<file path="src/rtl/uart_pkg.sv">
// Shared types and helpers for the UART transmit path.
package uart_pkg;

  // Line level while nothing is being sent (mark).
  localparam logic UART_IDLE_LEVEL = 1'b1;

  // Encoded word length as carried by the line-control config.
  typedef enum logic [1:0] {
    WLEN_5 = 2'd0,
    WLEN_6 = 2'd1,
    WLEN_7 = 2'd2,
    WLEN_8 = 2'd3
  } wlen_e;

  // Serializer phases; everything except TX_IDLE counts as busy.
  typedef enum logic [2:0] {
    TX_IDLE   = 3'd0,
    TX_START  = 3'd1,
    TX_DATA   = 3'd2,
    TX_PARITY = 3'd3,
    TX_STOP   = 3'd4
  } tx_state_e;

  // Parity bit for a word of the given length. Stick parity ignores the
  // data and sends the inverse of eps; otherwise even parity (eps=1) is the
  // XOR of the data bits and odd parity is its inverse.
  function automatic logic uart_parity(input logic [7:0] data, input wlen_e wlen,
                                       input logic eps, input logic sps);
    logic x;
    x = 1'b0;
    for (int i = 0; i < 8; i++) begin
      if (i < 5 + int'(wlen)) x = x ^ data[i];
    end
    if (sps) return !eps;
    return eps ? x : !x;
  endfunction

endpackage

</file>
<file path="src/rtl/uart_sync_fifo.sv">
// Single-clock FIFO with occupancy count; head word is visible on pop_data.
module uart_sync_fifo #(
  parameter int WIDTH = 8,
  parameter int DEPTH = 16
) (
  input  logic                   clk,
  input  logic                   rst,
  input  logic                   push,
  input  logic [WIDTH-1:0]       push_data,
  input  logic                   pop,
  output logic [WIDTH-1:0]       pop_data,
  output logic [$clog2(DEPTH):0] count,
  output logic                   full,
  output logic                   empty
);

  localparam int AW = $clog2(DEPTH);
  localparam int CW = AW + 1;

  logic [WIDTH-1:0] mem [DEPTH];
  logic [AW-1:0]    wr_ptr, rd_ptr;
  logic             do_push, do_pop;

  // Flags come straight off the registered count so they move with it.
  assign full     = (count == CW'(DEPTH));
  assign empty    = (count == '0);
  assign do_push  = push && !full;
  assign do_pop   = pop && !empty;
  assign pop_data = mem[rd_ptr];

  // Storage array; no reset needed since reads are gated by the count.
  always_ff @(posedge clk) begin
    if (do_push) mem[wr_ptr] <= push_data;
  end

  // Pointers wrap naturally because DEPTH is a power of two.
  always_ff @(posedge clk) begin
    if (rst) begin
      wr_ptr <= '0;
      rd_ptr <= '0;
      count  <= '0;
    end else begin
      if (do_push) wr_ptr <= wr_ptr + AW'(1);
      if (do_pop)  rd_ptr <= rd_ptr + AW'(1);
      case ({do_push, do_pop})
        2'b10:   count <= count + CW'(1);
        2'b01:   count <= count - CW'(1);
        default: count <= count;
      endcase
    end
  end

endmodule

</file>
<file path="src/rtl/uart_tx_engine.sv">
// UART transmitter: TX FIFO, frame serializer with per-frame latched line
// control, baud down-counter, CTS gating, break and level TX interrupt.
module uart_tx_engine
  import uart_pkg::*;
#(
  parameter int DATA_W     = 8,
  parameter int FIFO_DEPTH = 16,
  parameter int DIV_W      = 16
) (
  input  logic                        PCLK,
  input  logic                        PRESET,
  input  logic                        wr_valid,
  input  logic [DATA_W-1:0]           wr_data,
  output logic                        wr_ready,
  input  logic                        cfg_en,
  input  logic [1:0]                  cfg_wlen,
  input  logic                        cfg_pen,
  input  logic                        cfg_eps,
  input  logic                        cfg_sps,
  input  logic                        cfg_stp2,
  input  logic                        cfg_brk,
  input  logic [DIV_W-1:0]            cfg_divisor,
  input  logic [$clog2(FIFO_DEPTH):0] cfg_txlvl,
  input  logic                        cfg_ctsen,
  input  logic                        nUARTCTS,
  output logic                        UARTTXD,
  output logic                        tx_busy,
  output logic                        tx_fifo_full,
  output logic                        tx_fifo_empty,
  output logic [$clog2(FIFO_DEPTH):0] tx_fifo_count,
  output logic                        UARTTXINTR
);

  logic [DATA_W-1:0] fifo_head;
  logic              fifo_pop;

  uart_sync_fifo #(
    .WIDTH (DATA_W),
    .DEPTH (FIFO_DEPTH)
  ) u_fifo (
    .clk       (PCLK),
    .rst       (PRESET),
    .push      (wr_valid),
    .push_data (wr_data),
    .pop       (fifo_pop),
    .pop_data  (fifo_head),
    .count     (tx_fifo_count),
    .full      (tx_fifo_full),
    .empty     (tx_fifo_empty)
  );

  assign wr_ready = !tx_fifo_full;

  tx_state_e         state;
  logic [DIV_W-1:0]  baud_cnt;   // cycles left in the current bit, minus one
  logic [DIV_W-1:0]  div_q;      // bit period latched at frame start
  logic [2:0]        bit_cnt;    // data bit index, or second-stop flag in STOP
  logic [DATA_W-1:0] shreg;
  wlen_e             wlen_q;
  logic              pen_q, stp2_q, par_q;

  logic [DIV_W-1:0]  div_eff;
  logic              start_ok, bit_done, last_data, last_stop, launch, line_lvl;

  assign tx_busy = (state != TX_IDLE);

  // Start gating, bit boundaries and the level the serializer wants on the line.
  always_comb begin
    div_eff   = (cfg_divisor == '0) ? DIV_W'(1) : cfg_divisor;
    start_ok  = cfg_en && !tx_fifo_empty && (!cfg_ctsen || !nUARTCTS);
    bit_done  = (baud_cnt == '0);
    // Last data bit index is wlen+4, i.e. {1, wlen} in three bits.
    last_data = (bit_cnt == {1'b1, wlen_q});
    last_stop = (state == TX_STOP) && bit_done && (!stp2_q || bit_cnt[0]);
    // A new frame can start from idle or directly off the final stop bit.
    launch    = start_ok && ((state == TX_IDLE) || last_stop);
    fifo_pop  = launch;
    line_lvl  = UART_IDLE_LEVEL;
    case (state)
      TX_START:  line_lvl = 1'b0;
      TX_DATA:   line_lvl = shreg[0];
      TX_PARITY: line_lvl = par_q;
      TX_STOP:   line_lvl = 1'b1;
      default:   line_lvl = UART_IDLE_LEVEL;
    endcase
  end

  // Frame serializer: latches line control on launch, walks the bit phases.
  always_ff @(posedge PCLK) begin
    if (PRESET) begin
      state    <= TX_IDLE;
      baud_cnt <= '0;
      div_q    <= DIV_W'(1);
      bit_cnt  <= '0;
      shreg    <= '0;
      wlen_q   <= WLEN_8;
      pen_q    <= 1'b0;
      stp2_q   <= 1'b0;
      par_q    <= 1'b0;
      UARTTXD  <= UART_IDLE_LEVEL;
    end else begin
      // Line follows the state one cycle later; break overrides it.
      UARTTXD <= cfg_brk ? 1'b0 : line_lvl;
      if (launch) begin
        state    <= TX_START;
        shreg    <= fifo_head;
        div_q    <= div_eff;
        baud_cnt <= div_eff - DIV_W'(1);
        bit_cnt  <= '0;
        wlen_q   <= wlen_e'(cfg_wlen);
        pen_q    <= cfg_pen;
        stp2_q   <= cfg_stp2;
        par_q    <= uart_parity(8'(fifo_head), wlen_e'(cfg_wlen), cfg_eps, cfg_sps);
      end else if (state != TX_IDLE) begin
        if (!bit_done) begin
          baud_cnt <= baud_cnt - DIV_W'(1);
        end else begin
          baud_cnt <= div_q - DIV_W'(1);
          case (state)
            TX_START: begin
              state   <= TX_DATA;
              bit_cnt <= '0;
            end
            TX_DATA: begin
              shreg <= shreg >> 1;
              if (last_data) begin
                state   <= pen_q ? TX_PARITY : TX_STOP;
                bit_cnt <= '0;
              end else begin
                bit_cnt <= bit_cnt + 3'd1;
              end
            end
            TX_PARITY: begin
              state   <= TX_STOP;
              bit_cnt <= '0;
            end
            TX_STOP: begin
              if (last_stop) state <= TX_IDLE;
              else           bit_cnt <= 3'd1;
            end
            default: state <= TX_IDLE;
          endcase
        end
      end
    end
  end

  // Level interrupt: FIFO at or below threshold while enabled.
  always_ff @(posedge PCLK) begin
    if (PRESET) UARTTXINTR <= 1'b0;
    else        UARTTXINTR <= cfg_en && (tx_fifo_count <= cfg_txlvl);
  end

endmodule

</file>
<file path="config.mk">
export PLATFORM = asap7
export DESIGN_NAME = uart_tx_engine
export DESIGN_NICKNAME = d
export VERILOG_FILES = /design/src/rtl/uart_pkg.sv /design/src/rtl/uart_sync_fifo.sv /design/src/rtl/uart_tx_engine.sv
export SDC_FILE = /design/constraint.sdc
export NUM_CORES = 1
export LEC_CHECK = 0
export BUFFER_PORTS_ARGS = -buffer_cell BUFx3_ASAP7_75t_R
export CAP_MARGIN = 40
export CORE_MARGIN = 1
export CORE_UTILIZATION = 45
export CORNER = WC
export CTS_CLUSTER_SIZE = 24
export DETAILED_ROUTE_END_ITERATION = 8
export PLACE_DENSITY_LB_ADDON = 0.3
export SYNTH_ARGS = -nofsm -noshare
export SYNTH_HDL_FRONTEND = slang
export SYNTH_SLANG_ARGS = --single-unit
</file>
<file path="constraint.sdc">
# times in ps, capacitances in fF
create_clock -name PCLK -period 848 [get_ports PCLK]
set_input_delay 0 -clock PCLK [delete_from_list [all_inputs] [get_ports PCLK]]
set_output_delay 0 -clock PCLK [all_outputs]
set_load 5 [all_outputs]
</file>
==> reports/qor.csv, run 1 <==
metric,value,unit
status,finished clean,
Internal,614,uW
die width,20.0,um
# rows,66,
clock transition at the registers of the reported paths,29,ps
final setup fails,0,
most frequent CP cell,AOI21x1,
initial core utilization,45.6,%
Sequential Power Share,37.0,%
clk_skew,10.8,ps
Slowest cell on crit path,DFFHQNx1,
CP peak stage delay,98,ps
Skew-Pair Late Insertion Delay,131,ps
pin count of the biggest net entering global routing,47,
Syn Std Cell Area,146,um2
P per Cell Area,5770,mW/mm2
total gr overflow,0,
Tot GR Track Use,8.73,%
number of fill cells in the layout,1583,
final instance area,164,um2
net load switching power,330,uW
Die Y,20.0,um
Mapped Cells,1182,
Placed Area,148,um2
clock period minus worst slack,767,ps
Synth Area per Inst,0.123,um2
ys async rst share,0,%
worst vdd ir,1960,uV
HPWL after DPL,1880,um
part of the Yosys area used for sequential elements,39.6,%
crit-path cells,"AND4x1, AND4x2, AOI21x1, OR3x1, AO222x2, OR5x2, OR4x2, XOR2x2, AOI21x1",
share of the synthesized area in the top cell type,39.6,%
dominant synthesized flop cell,DFFHQNx1,
combinational share of power,44.1,%
syn_nets,1226,
# hold bufs at CTS,122,
Power Total,946,uW
DIE AREA,400,um2
via count,10312,
Max-Cap Viols,0,
largest area contributor in the synthesized netlist,DFFHQNx1,
drt via density,7.22,
Post-CTS Setup Inserts,0,
Yosys reg bits,198,
critical path arrival,867,ps
routed len/inst,2.02,um
"top cells by area, synth","DFFHQNx1, AO21x1, NOR2x1",
PortBufs,52,
clock group share of total power,18.9,%
share of layout cells above drive strength 1,31.7,%
max-slew violations,0,
"delay-heaviest family, CP",simple AND/OR/NAND/NOR gates,
global placement routability congestion,0.553,
Initial DRC Count,260,
Routed Antenna Nets,0,
final WL,2880,um
top post-synthesis cells by count,"DFFHQNx1, AO21x1, NOR2x1",
Num Clock Sinks,198,
WS Path Type,register to register,
Clock Tree Buf Depth,2,
clk root buf,BUFx4,
Final Hold Fails,0,
CTS tree,built,
"Max FO, Critical Path",15,
Worst slew margin,20.9,%
final period utilization,90.4,%
Worst EP required,948,ps
Worst setup EP type,register,
Post-route DRC,0,
TritonRoute pass-1 iters,4,
Ports,53,
setup TNS,0,ps
CTS resizes,0,
H-tree Lvls,4,
max frequency,1300,MHz
worst min path class,primary input to register,
vias in the first global route,9369,
final core occ,51.3,%
most instantiated library cell after synthesis,DFFHQNx1,
sw frac,34.9,%
Worst setup SP type,register,
global-route wire length before repair,4590,um
Worst-Margin Slew,253,ps
Synth Warn #,1,
Core ar.,319,um2
Area Growth Syn to Fin,12.5,%
ANT cells,0,
cts bufs inserted,17,
RSZ-0062 raised after global routing,false,
NumNets Final,1328,
synth unique cells,39,
crit path buf inv count,0,
cell leakage power,1950,nW
## worst register-to-register path, stage delays in order, from the launching register on
cell and delay [ps]:
DFFHQNx1 98, AND4x1 70, AND4x2 91, AOI21x1 84, OR3x1 72, AO222x2 79
OR5x2 96, OR4x2 85, XOR2x2 46, AOI21x1 17
## routing by layer
layer / wire length [um] / vias to the layer above / global-route usage, %
M1: - / 4161 / -
M2: 1200 / 5635 / 20.6
M3: 1420 / 458 / 17.9
M4: 193 / 58 / 1.61
M5: 64 / 0 / 2.04
M6: 0 / 0 / 0
M7: 0 / - / 0
## cells by family (layout without fill, tap and decap cells)
kind of cell               Yosys count  count (layout)  synth area share (%)
xor gates and xnor gates            25              25                  2.77
DFF                                198             198                  39.6
AOI/OAI and AO/OA                  330             330                  23.5
adders and majority gates            6               6                 0.640
and+or+nand+nor                    399             399                  24.6
buffers and inverters              224             339                  8.88
## final cells by class
class,instances,area (um2),area share [%]
well taps,132,3.85,2.35
clock inverters,14,3.89,2.37
multi-input cells,760,75.1,45.8
flip-flops and latches,198,57.8,35.2
inverters,121,5.31,3.24
repair buffers,186,14.5,8.84
clock buffers,18,3.57,2.18
## worst paths after layout
check,depth (start not counted),slack [ps],to,from
min,5,6,div_q[3],cfg_divisor[3]
max,9,81,baud_cnt[14],baud_cnt[11]
min reg2reg,2,96,register,u_fifo.rd_ptr[2]
max reg2reg,9,81,baud_cnt[14],baud_cnt[11]
## sequential cells by signal, summed over array words and instances (netlist names), named ones only
name	cells
UARTTXINTR	1
u_fifo.mem	128
state	3
wlen_q	2
u_fifo.wr_ptr	4
u_fifo.rd_ptr	4
shreg	8
div_q	16
bit_cnt	3
baud_cnt	16
u_fifo.count	5
pen_q	1
par_q	1
UARTTXD	1
stp2_q	1
## cell usage in the layout (no fill, tap or decap), types with 2 or more instances in the layout
master,n
OR2x2,6
DFFHQNx1,196
AND4x1,12
NAND2x1,93
XNOR2x1,2
AOI211x1,6
OA21x2,27
BUFx10,17
OA33x2,5
OAI21x1,14
CKINVDCx8,4
XNOR2x2,11
OA211x2,91
INVx1,120
AO21x1,163
AOI21x1,12
BUFx3,54
NOR2x1,154
BUFx2,130
AND4x2,2
BUFx6f,2
AO22x1,2
MAJx2,4
FAx1,2
INVx5,3
AND3x1,36
AND5x1,6
XOR2x2,12
CKINVDCx11,2
OR4x1,13
AO221x1,7
AND2x2,24
OR3x1,46
## power groups by stage
| stage | clock network (mW) | registers (mW) | logic [mW] |
|---|---|---|---|
| global route | 0.187 | 0.353 | 0.437 |
| detailed placement | 0 | 0.358 | 0.395 |
| CTS | 0.181 | 0.350 | 0.416 |
| finish | 0.179 | 0.350 | 0.417 |
| global placement | 0 | 0.358 | 0.394 |
| floorplan | 0 | 0.351 | 0.369 |
## metrics by stage
stage / hold WS [ps] / worst slack, ps / cells
floorplan: -5.76 / 173 / 1182
global placement: 16.1 / 105 / 1275
detailed placement: 16.7 / 99.5 / 1275
CTS: 0.939 / 91.2 / 1429
global route: 1.38 / 64.3 / 1429
finish: 6.00 / 81.5 / 1429
Power figures use the tool's default switching activity.
==> run 2: changes to the inputs <==
==> constraint.sdc (replaced) <==
# times in ps, capacitances in fF
create_clock -name PCLK -period 940 [get_ports PCLK]
set_input_delay 0 -clock PCLK [delete_from_list [all_inputs] [get_ports PCLK]]
set_output_delay 0 -clock PCLK [all_outputs]
set_load 5 [all_outputs]
==> run 2 against run 1 <==
Wire length increased by 0.73%; sequential share of layout area rose by 0.057 points; core utilization decreased by 0.082 points; sequential cell count unchanged; sequential power shrank 9.7%; clock power decreased by 13%; critical path type unchanged; critical endpoint unchanged; largest cell class unchanged; largest power group unchanged; highest routed layer unchanged.
==> reports/qor.csv, run 2 (synthesized netlist as in run 1, its figures left out) <==
metric,value,unit
Tot GR Track Use,8.86,%
crit path launch,baud_cnt[10],
Ports,53,
Num Clock Sinks,198,
# rows,66,
"most common cell after layout, fill and taps aside",DFFHQNx1,
worst min path class,primary input to register,
CTS tree,built,
"commonest non-fill, non-tap cells in the layout","DFFHQNx1, AO21x1, NOR2x1",
critical path arrival,923,ps
Worst setup EP type,register,
max-slew violations,0,
Post-CTS Setup Inserts,0,
TritonRoute pass-1 iters,4,
Initial DRC Count,229,
RSZ-0062 raised after global routing,false,
Slowest cell on crit path,OR5x2,
Worst EP required,1039,ps
pin count of the biggest net entering global routing,50,
flop-to-flop setup slack,116,ps
initial core utilization,45.6,%
final WL,2900,um
Die Y,20.0,um
Max-Cap Viols,0,
final setup fails,0,
setup TNS,0,ps
"Max FO, Critical Path",15,
Hold Crit Depth,6,
via count,10345,
global-route wire length before repair,4620,um
Area Growth Syn to Fin,12.3,%
Final Non-Filler Cells,1429,
Worst-Margin Slew,264,ps
H-tree Lvls,4,
ANT cells,0,
status,finished clean,
number of fill cells in the layout,1583,
P per Cell Area,5190,mW/mm2
clk_skew,11.4,ps
Crit path depth,11,
reg2reg path depth,11,
worst setup path end,baud_cnt[14],
Post-route DRC,0,
Routed Antenna Nets,0,
Clock Tree Buf Depth,2,
NumNets Final,1328,
crit-path cells,"AND4x1, AND4x2, AOI21x1, OR4x1, BUFx2, AO222x2, OR5x2, OR4x2, XOR2x2, BUFx2, AOI21x1",
Worst setup SP type,register,
worst r2r src,baud_cnt[10],
WS Path Type,register to register,
Largest regs,"u_fifo.mem x128, baud_cnt x16, div_q x16",
Largest register FFs,128,
Biggest register,u_fifo.mem,
share of layout cells above drive strength 1,31.7,%
r2r endpoint,baud_cnt[14],
"delay-heaviest family, CP",simple AND/OR/NAND/NOR gates,
total gr overflow,0,
M3 WL post-DR,1440,um
clk root buf,BUFx4,
cell leakage power,1940,nW
clock period minus worst slack,824,ps
max frequency,1210,MHz
WL M4,210,um
routed len/inst,2.03,um
HPWL after DPL,1880,um
Final Hold Fails,0,
cts bufs inserted,17,
global placement routability congestion,0.557,
DIE AREA,400,um2
placed insts,1272,
PortBufs,52,
final period utilization,87.7,%
vias in the first global route,9372,
drt via density,7.24,
Worst slew margin,17.4,%
worst vdd ir,1660,uV
die width,20.0,um
Skew-Pair Late Insertion Delay,133,ps
clock transition at the registers of the reported paths,31,ps
CP peak stage delay,96,ps
Core ar.,319,um2
M2 wire length,1200,um
crit path buf inv count,2,
-- run 2: changes by cell type in the layout (fill, tap and decap cells not counted) --
cell,before,now
BUFx3,54,53
CKINVDCx11,2,0
CKINVDCx9p33,1,0
INVx6,1,2
BUFx5,0,1
CKINVDCx5p33,1,4
BUFx2,130,131
BUFx6f,2,1
INVx5,3,1
INVx3,0,1
-- run 2: layer usage --
layer | up-vias | part of all wire (%) | track usage, %
M1 | 4162 | - | -
M2 | 5641 | 41 | 20.8
M3 | 484 | 50 | 18.2
M4 | 58 | 7.2 | 1.87
M5 | 0 | 1.9 | 2.04
M6 | 0 | 0 | 0
M7 | - | 0 | 0
-- run 2: what timing repair did --
action,in CTS,in global routing
endpoints found under the hold margin,169,0
setup endpoints to repair,0,0
resized for setup,0,0
hold buffers,125,0
-- run 2: worst min path at each step --
stage | startpoint | end | slack, ps
finish | wr_valid | u_fifo.wr_ptr[1] | 9
global route | wr_valid | u_fifo.wr_ptr[1] | 3
floorplan | cfg_brk | UARTTXD | -6
detailed placement | cfg_brk | UARTTXD | 17
CTS | wr_valid | u_fifo.wr_ptr[1] | 5
global placement | cfg_brk | UARTTXD | 17
-- run 2: layout make-up --
cell class	count	area (um2)	area share, %
multi-input cells	760	75.1	45.9
flip-flops and latches	198	57.8	35.3
repair buffers	186	14.4	8.83
inverters	121	5.31	3.24
well taps	132	3.85	2.35
clock inverters	14	3.67	2.24
clock buffers	18	3.57	2.18
-- run 2: power by group --
part	internal (mW)	leakage (nW)	total (mW)	switching (mW)
registers	0.279	611	0.316	0.0370
logic	0.201	1230	0.377	0.174
clock network	0.0722	106	0.156	0.0838
total	0.552	1940	0.850	0.295
-- run 2: tightest hold or removal path, stage by stage --
cell and delay [ps]:
BUFx2 23, BUFx3 26, BUFx2 29, NAND2x1 35
OAI21x1 19, AND3x1 26
-- run 2: per-stage QoR --
stage	setup WS [ps]	hold WS, ps	utilization [%]	total power, mW	area (um2)
finish	116	9.20	51.2	0.850	164
global route	99.5	2.90	51.2	0.877	164
CTS	127	5.28	51.2	0.849	164
detailed placement	188	17.3	46.1	0.679	147
global placement	192	16.7	46.1	0.678	147
floorplan	265	-5.76	-	0.650	146
==> run 3: changes to the inputs <==
--- a/config.mk
+++ b/config.mk
@@ -12,7 +12,7 @@
 export CORNER = WC
 export CTS_CLUSTER_SIZE = 24
 export DETAILED_ROUTE_END_ITERATION = 8
-export PLACE_DENSITY_LB_ADDON = 0.3
+export PLACE_DENSITY = 0.72
 export SYNTH_ARGS = -nofsm -noshare
 export SYNTH_HDL_FRONTEND = slang
 export SYNTH_SLANG_ARGS = --single-unit
==> run 3 against run 2 <==
Global-route usage is 0.069 points lower; power increased by 2.5%; clock power increased by 12%; wire length rose by 0.34%; critical path depth up 2; maximum frequency decreased by 1.8%; cell count down 0.21%; core utilization fell by 0.12 points; clock-buffer cell count grew 5; clock skew is 2.1 ps lower; non-clock buffer count down 1; largest cell class unchanged; largest power group unchanged; highest routed layer unchanged.
==> reports/qor.csv, run 3 (synthesized netlist as in run 1, its figures left out) <==
metric,value,unit
Clock Tree Buf Depth,2,
worst vdd ir,1930,uV
status,finished clean,
worst min path class,primary input to register,
clk_skew,9.38,ps
Die Y,20.0,um
"Max FO, Critical Path",12,
global-route wire length before repair,4580,um
PortBufs,52,
Largest regs,"u_fifo.mem x128, baud_cnt x16, div_q x16",
Num Clock Sinks,198,
WHS Endpoint,div_q[2],
pin count of the biggest net entering global routing,47,
Worst setup SP type,register,
Ports,53,
max-slew violations,0,
CTS tree,built,
P per Cell Area,5330,mW/mm2
global placement routability congestion,0.550,
Skew-Pair Late Insertion Delay,130,ps
Worst EP required,1062,ps
Power Total,871,uW
Hold Crit Depth,5,
Post-route DRC,0,
Worst slew margin,11.8,%
final WL,2910,um
Largest register FFs,128,
vias in the first global route,9355,
routed len/inst,2.04,um
Biggest register,u_fifo.mem,
Setup WS post-layout,101,ps
setup slack at placement,173,ps
"commonest non-fill, non-tap cells in the layout","DFFHQNx1, AO21x1, NOR2x1",
initial core utilization,45.6,%
cell leakage power,1960,nW
Area Growth Syn to Fin,12.1,%
final core occ,51.1,%
TritonRoute pass-1 iters,4,
reg2reg path depth,13,
share of layout cells above drive strength 1,31.5,%
clock transition at the registers of the reported paths,27,ps
Tot GR Track Use,8.79,%
"most common cell after layout, fill and taps aside",DFFHQNx1,
Routed Antenna Nets,0,
HPWL after DPL,1830,um
ANT cells,0,
clock period minus worst slack,839,ps
via count,10497,
Max-Cap Viols,0,
WS Path Type,register to register,
flop-to-flop setup slack,101,ps
clk root buf,BUFx4,
# rows,66,
Post-CTS Setup Inserts,0,
NumNets Final,1327,
# hold bufs at CTS,123,
die width,20.0,um
Worst setup EP type,register,
max frequency,1190,MHz
Initial DRC Count,264,
drt via density,7.36,
final period utilization,89.3,%
r2r endpoint,baud_cnt[15],
Core ar.,319,um2
cts bufs inserted,17,
hold_sp,cfg_divisor[2],
setup TNS,0,ps
final setup fails,0,
critical path arrival,961,ps
total gr overflow,0,
worst r2r src,baud_cnt[13],
Final Hold Fails,0,
H-tree Lvls,4,
DIE AREA,400,um2
RSZ-0062 raised after global routing,false,
CTS resizes,0,
Worst-Margin Slew,282,ps
==> run 3: changes by cell type in the layout (fill, tap and decap cells not counted), moves of 2 or more <==
| cell | change |
|---|---|
| BUFx10 | +2 |
| CKINVDCx5p33 | -2 |
| BUFx24 | +3 |
| CKINVDCx8 | -4 |
| INVx6 | -2 |
==> run 3: through the flow <==
| step | hold WS (ps) | instance area, um2 | instances |
|---|---|---|---|
| finish | 7.57 | 163 | 1426 |
| global route | 2.96 | 163 | 1426 |
| CTS | 1.25 | 163 | 1423 |
| detailed placement | 16.7 | 147 | 1270 |
| global placement | 16.1 | 147 | 1270 |
| floorplan | -5.76 | 146 | 1182 |
==> run 3: area by class of cell <==
cell class                 instances  area [um2]
multi-input combinational        760        75.1
clock inverter                     7        1.62
timing repair buffer             185        14.4
sequential                       198        57.8
tap                              132        3.85
inverter                         121        5.31
fill                            1521         156
clock buffer                      23        5.29
==> run 3: critical path, cell delays in order, from the launching register on <==
cell,delay [ps]
DFFHQNx1,95
AND4x1,70
AND4x2,90
AOI21x1,67
BUFx6f,53
OR4x1,59
AO222x2,76
OR5x2,94
OR4x2,84
NOR2x2,20
XNOR2x1,33
BUFx2,29
AOI21x1,13
BUFx2,42
==> run 3: worst max-delay path by stage <==
stage,startpoint,to,slack (ps),cells past startpoint
floorplan,state[0],baud_cnt[14],265,10
global placement,baud_cnt[11],baud_cnt[14],179,9
detailed placement,baud_cnt[12],baud_cnt[14],173,9
global route,baud_cnt[13],baud_cnt[15],84,13
finish,baud_cnt[13],baud_cnt[15],101,13
CTS,baud_cnt[13],baud_cnt[15],115,12
==> run 3: layer usage <==
layer	wire (um)	track usage [%]	share of wire, %
M4	227	1.66	7.8
M3	1470	18.6	51
M6	0	0	0
M5	59	2.05	2.0
M7	0	0	0
M2	1150	20.1	40
==> run 3: report_power, final <==
part	switching (mW)	leakage, nW	internal (mW)
logic	0.176	1230	0.204
clock network	0.0754	125	0.0984
registers	0.0371	611	0.279
total	0.288	1960	0.581
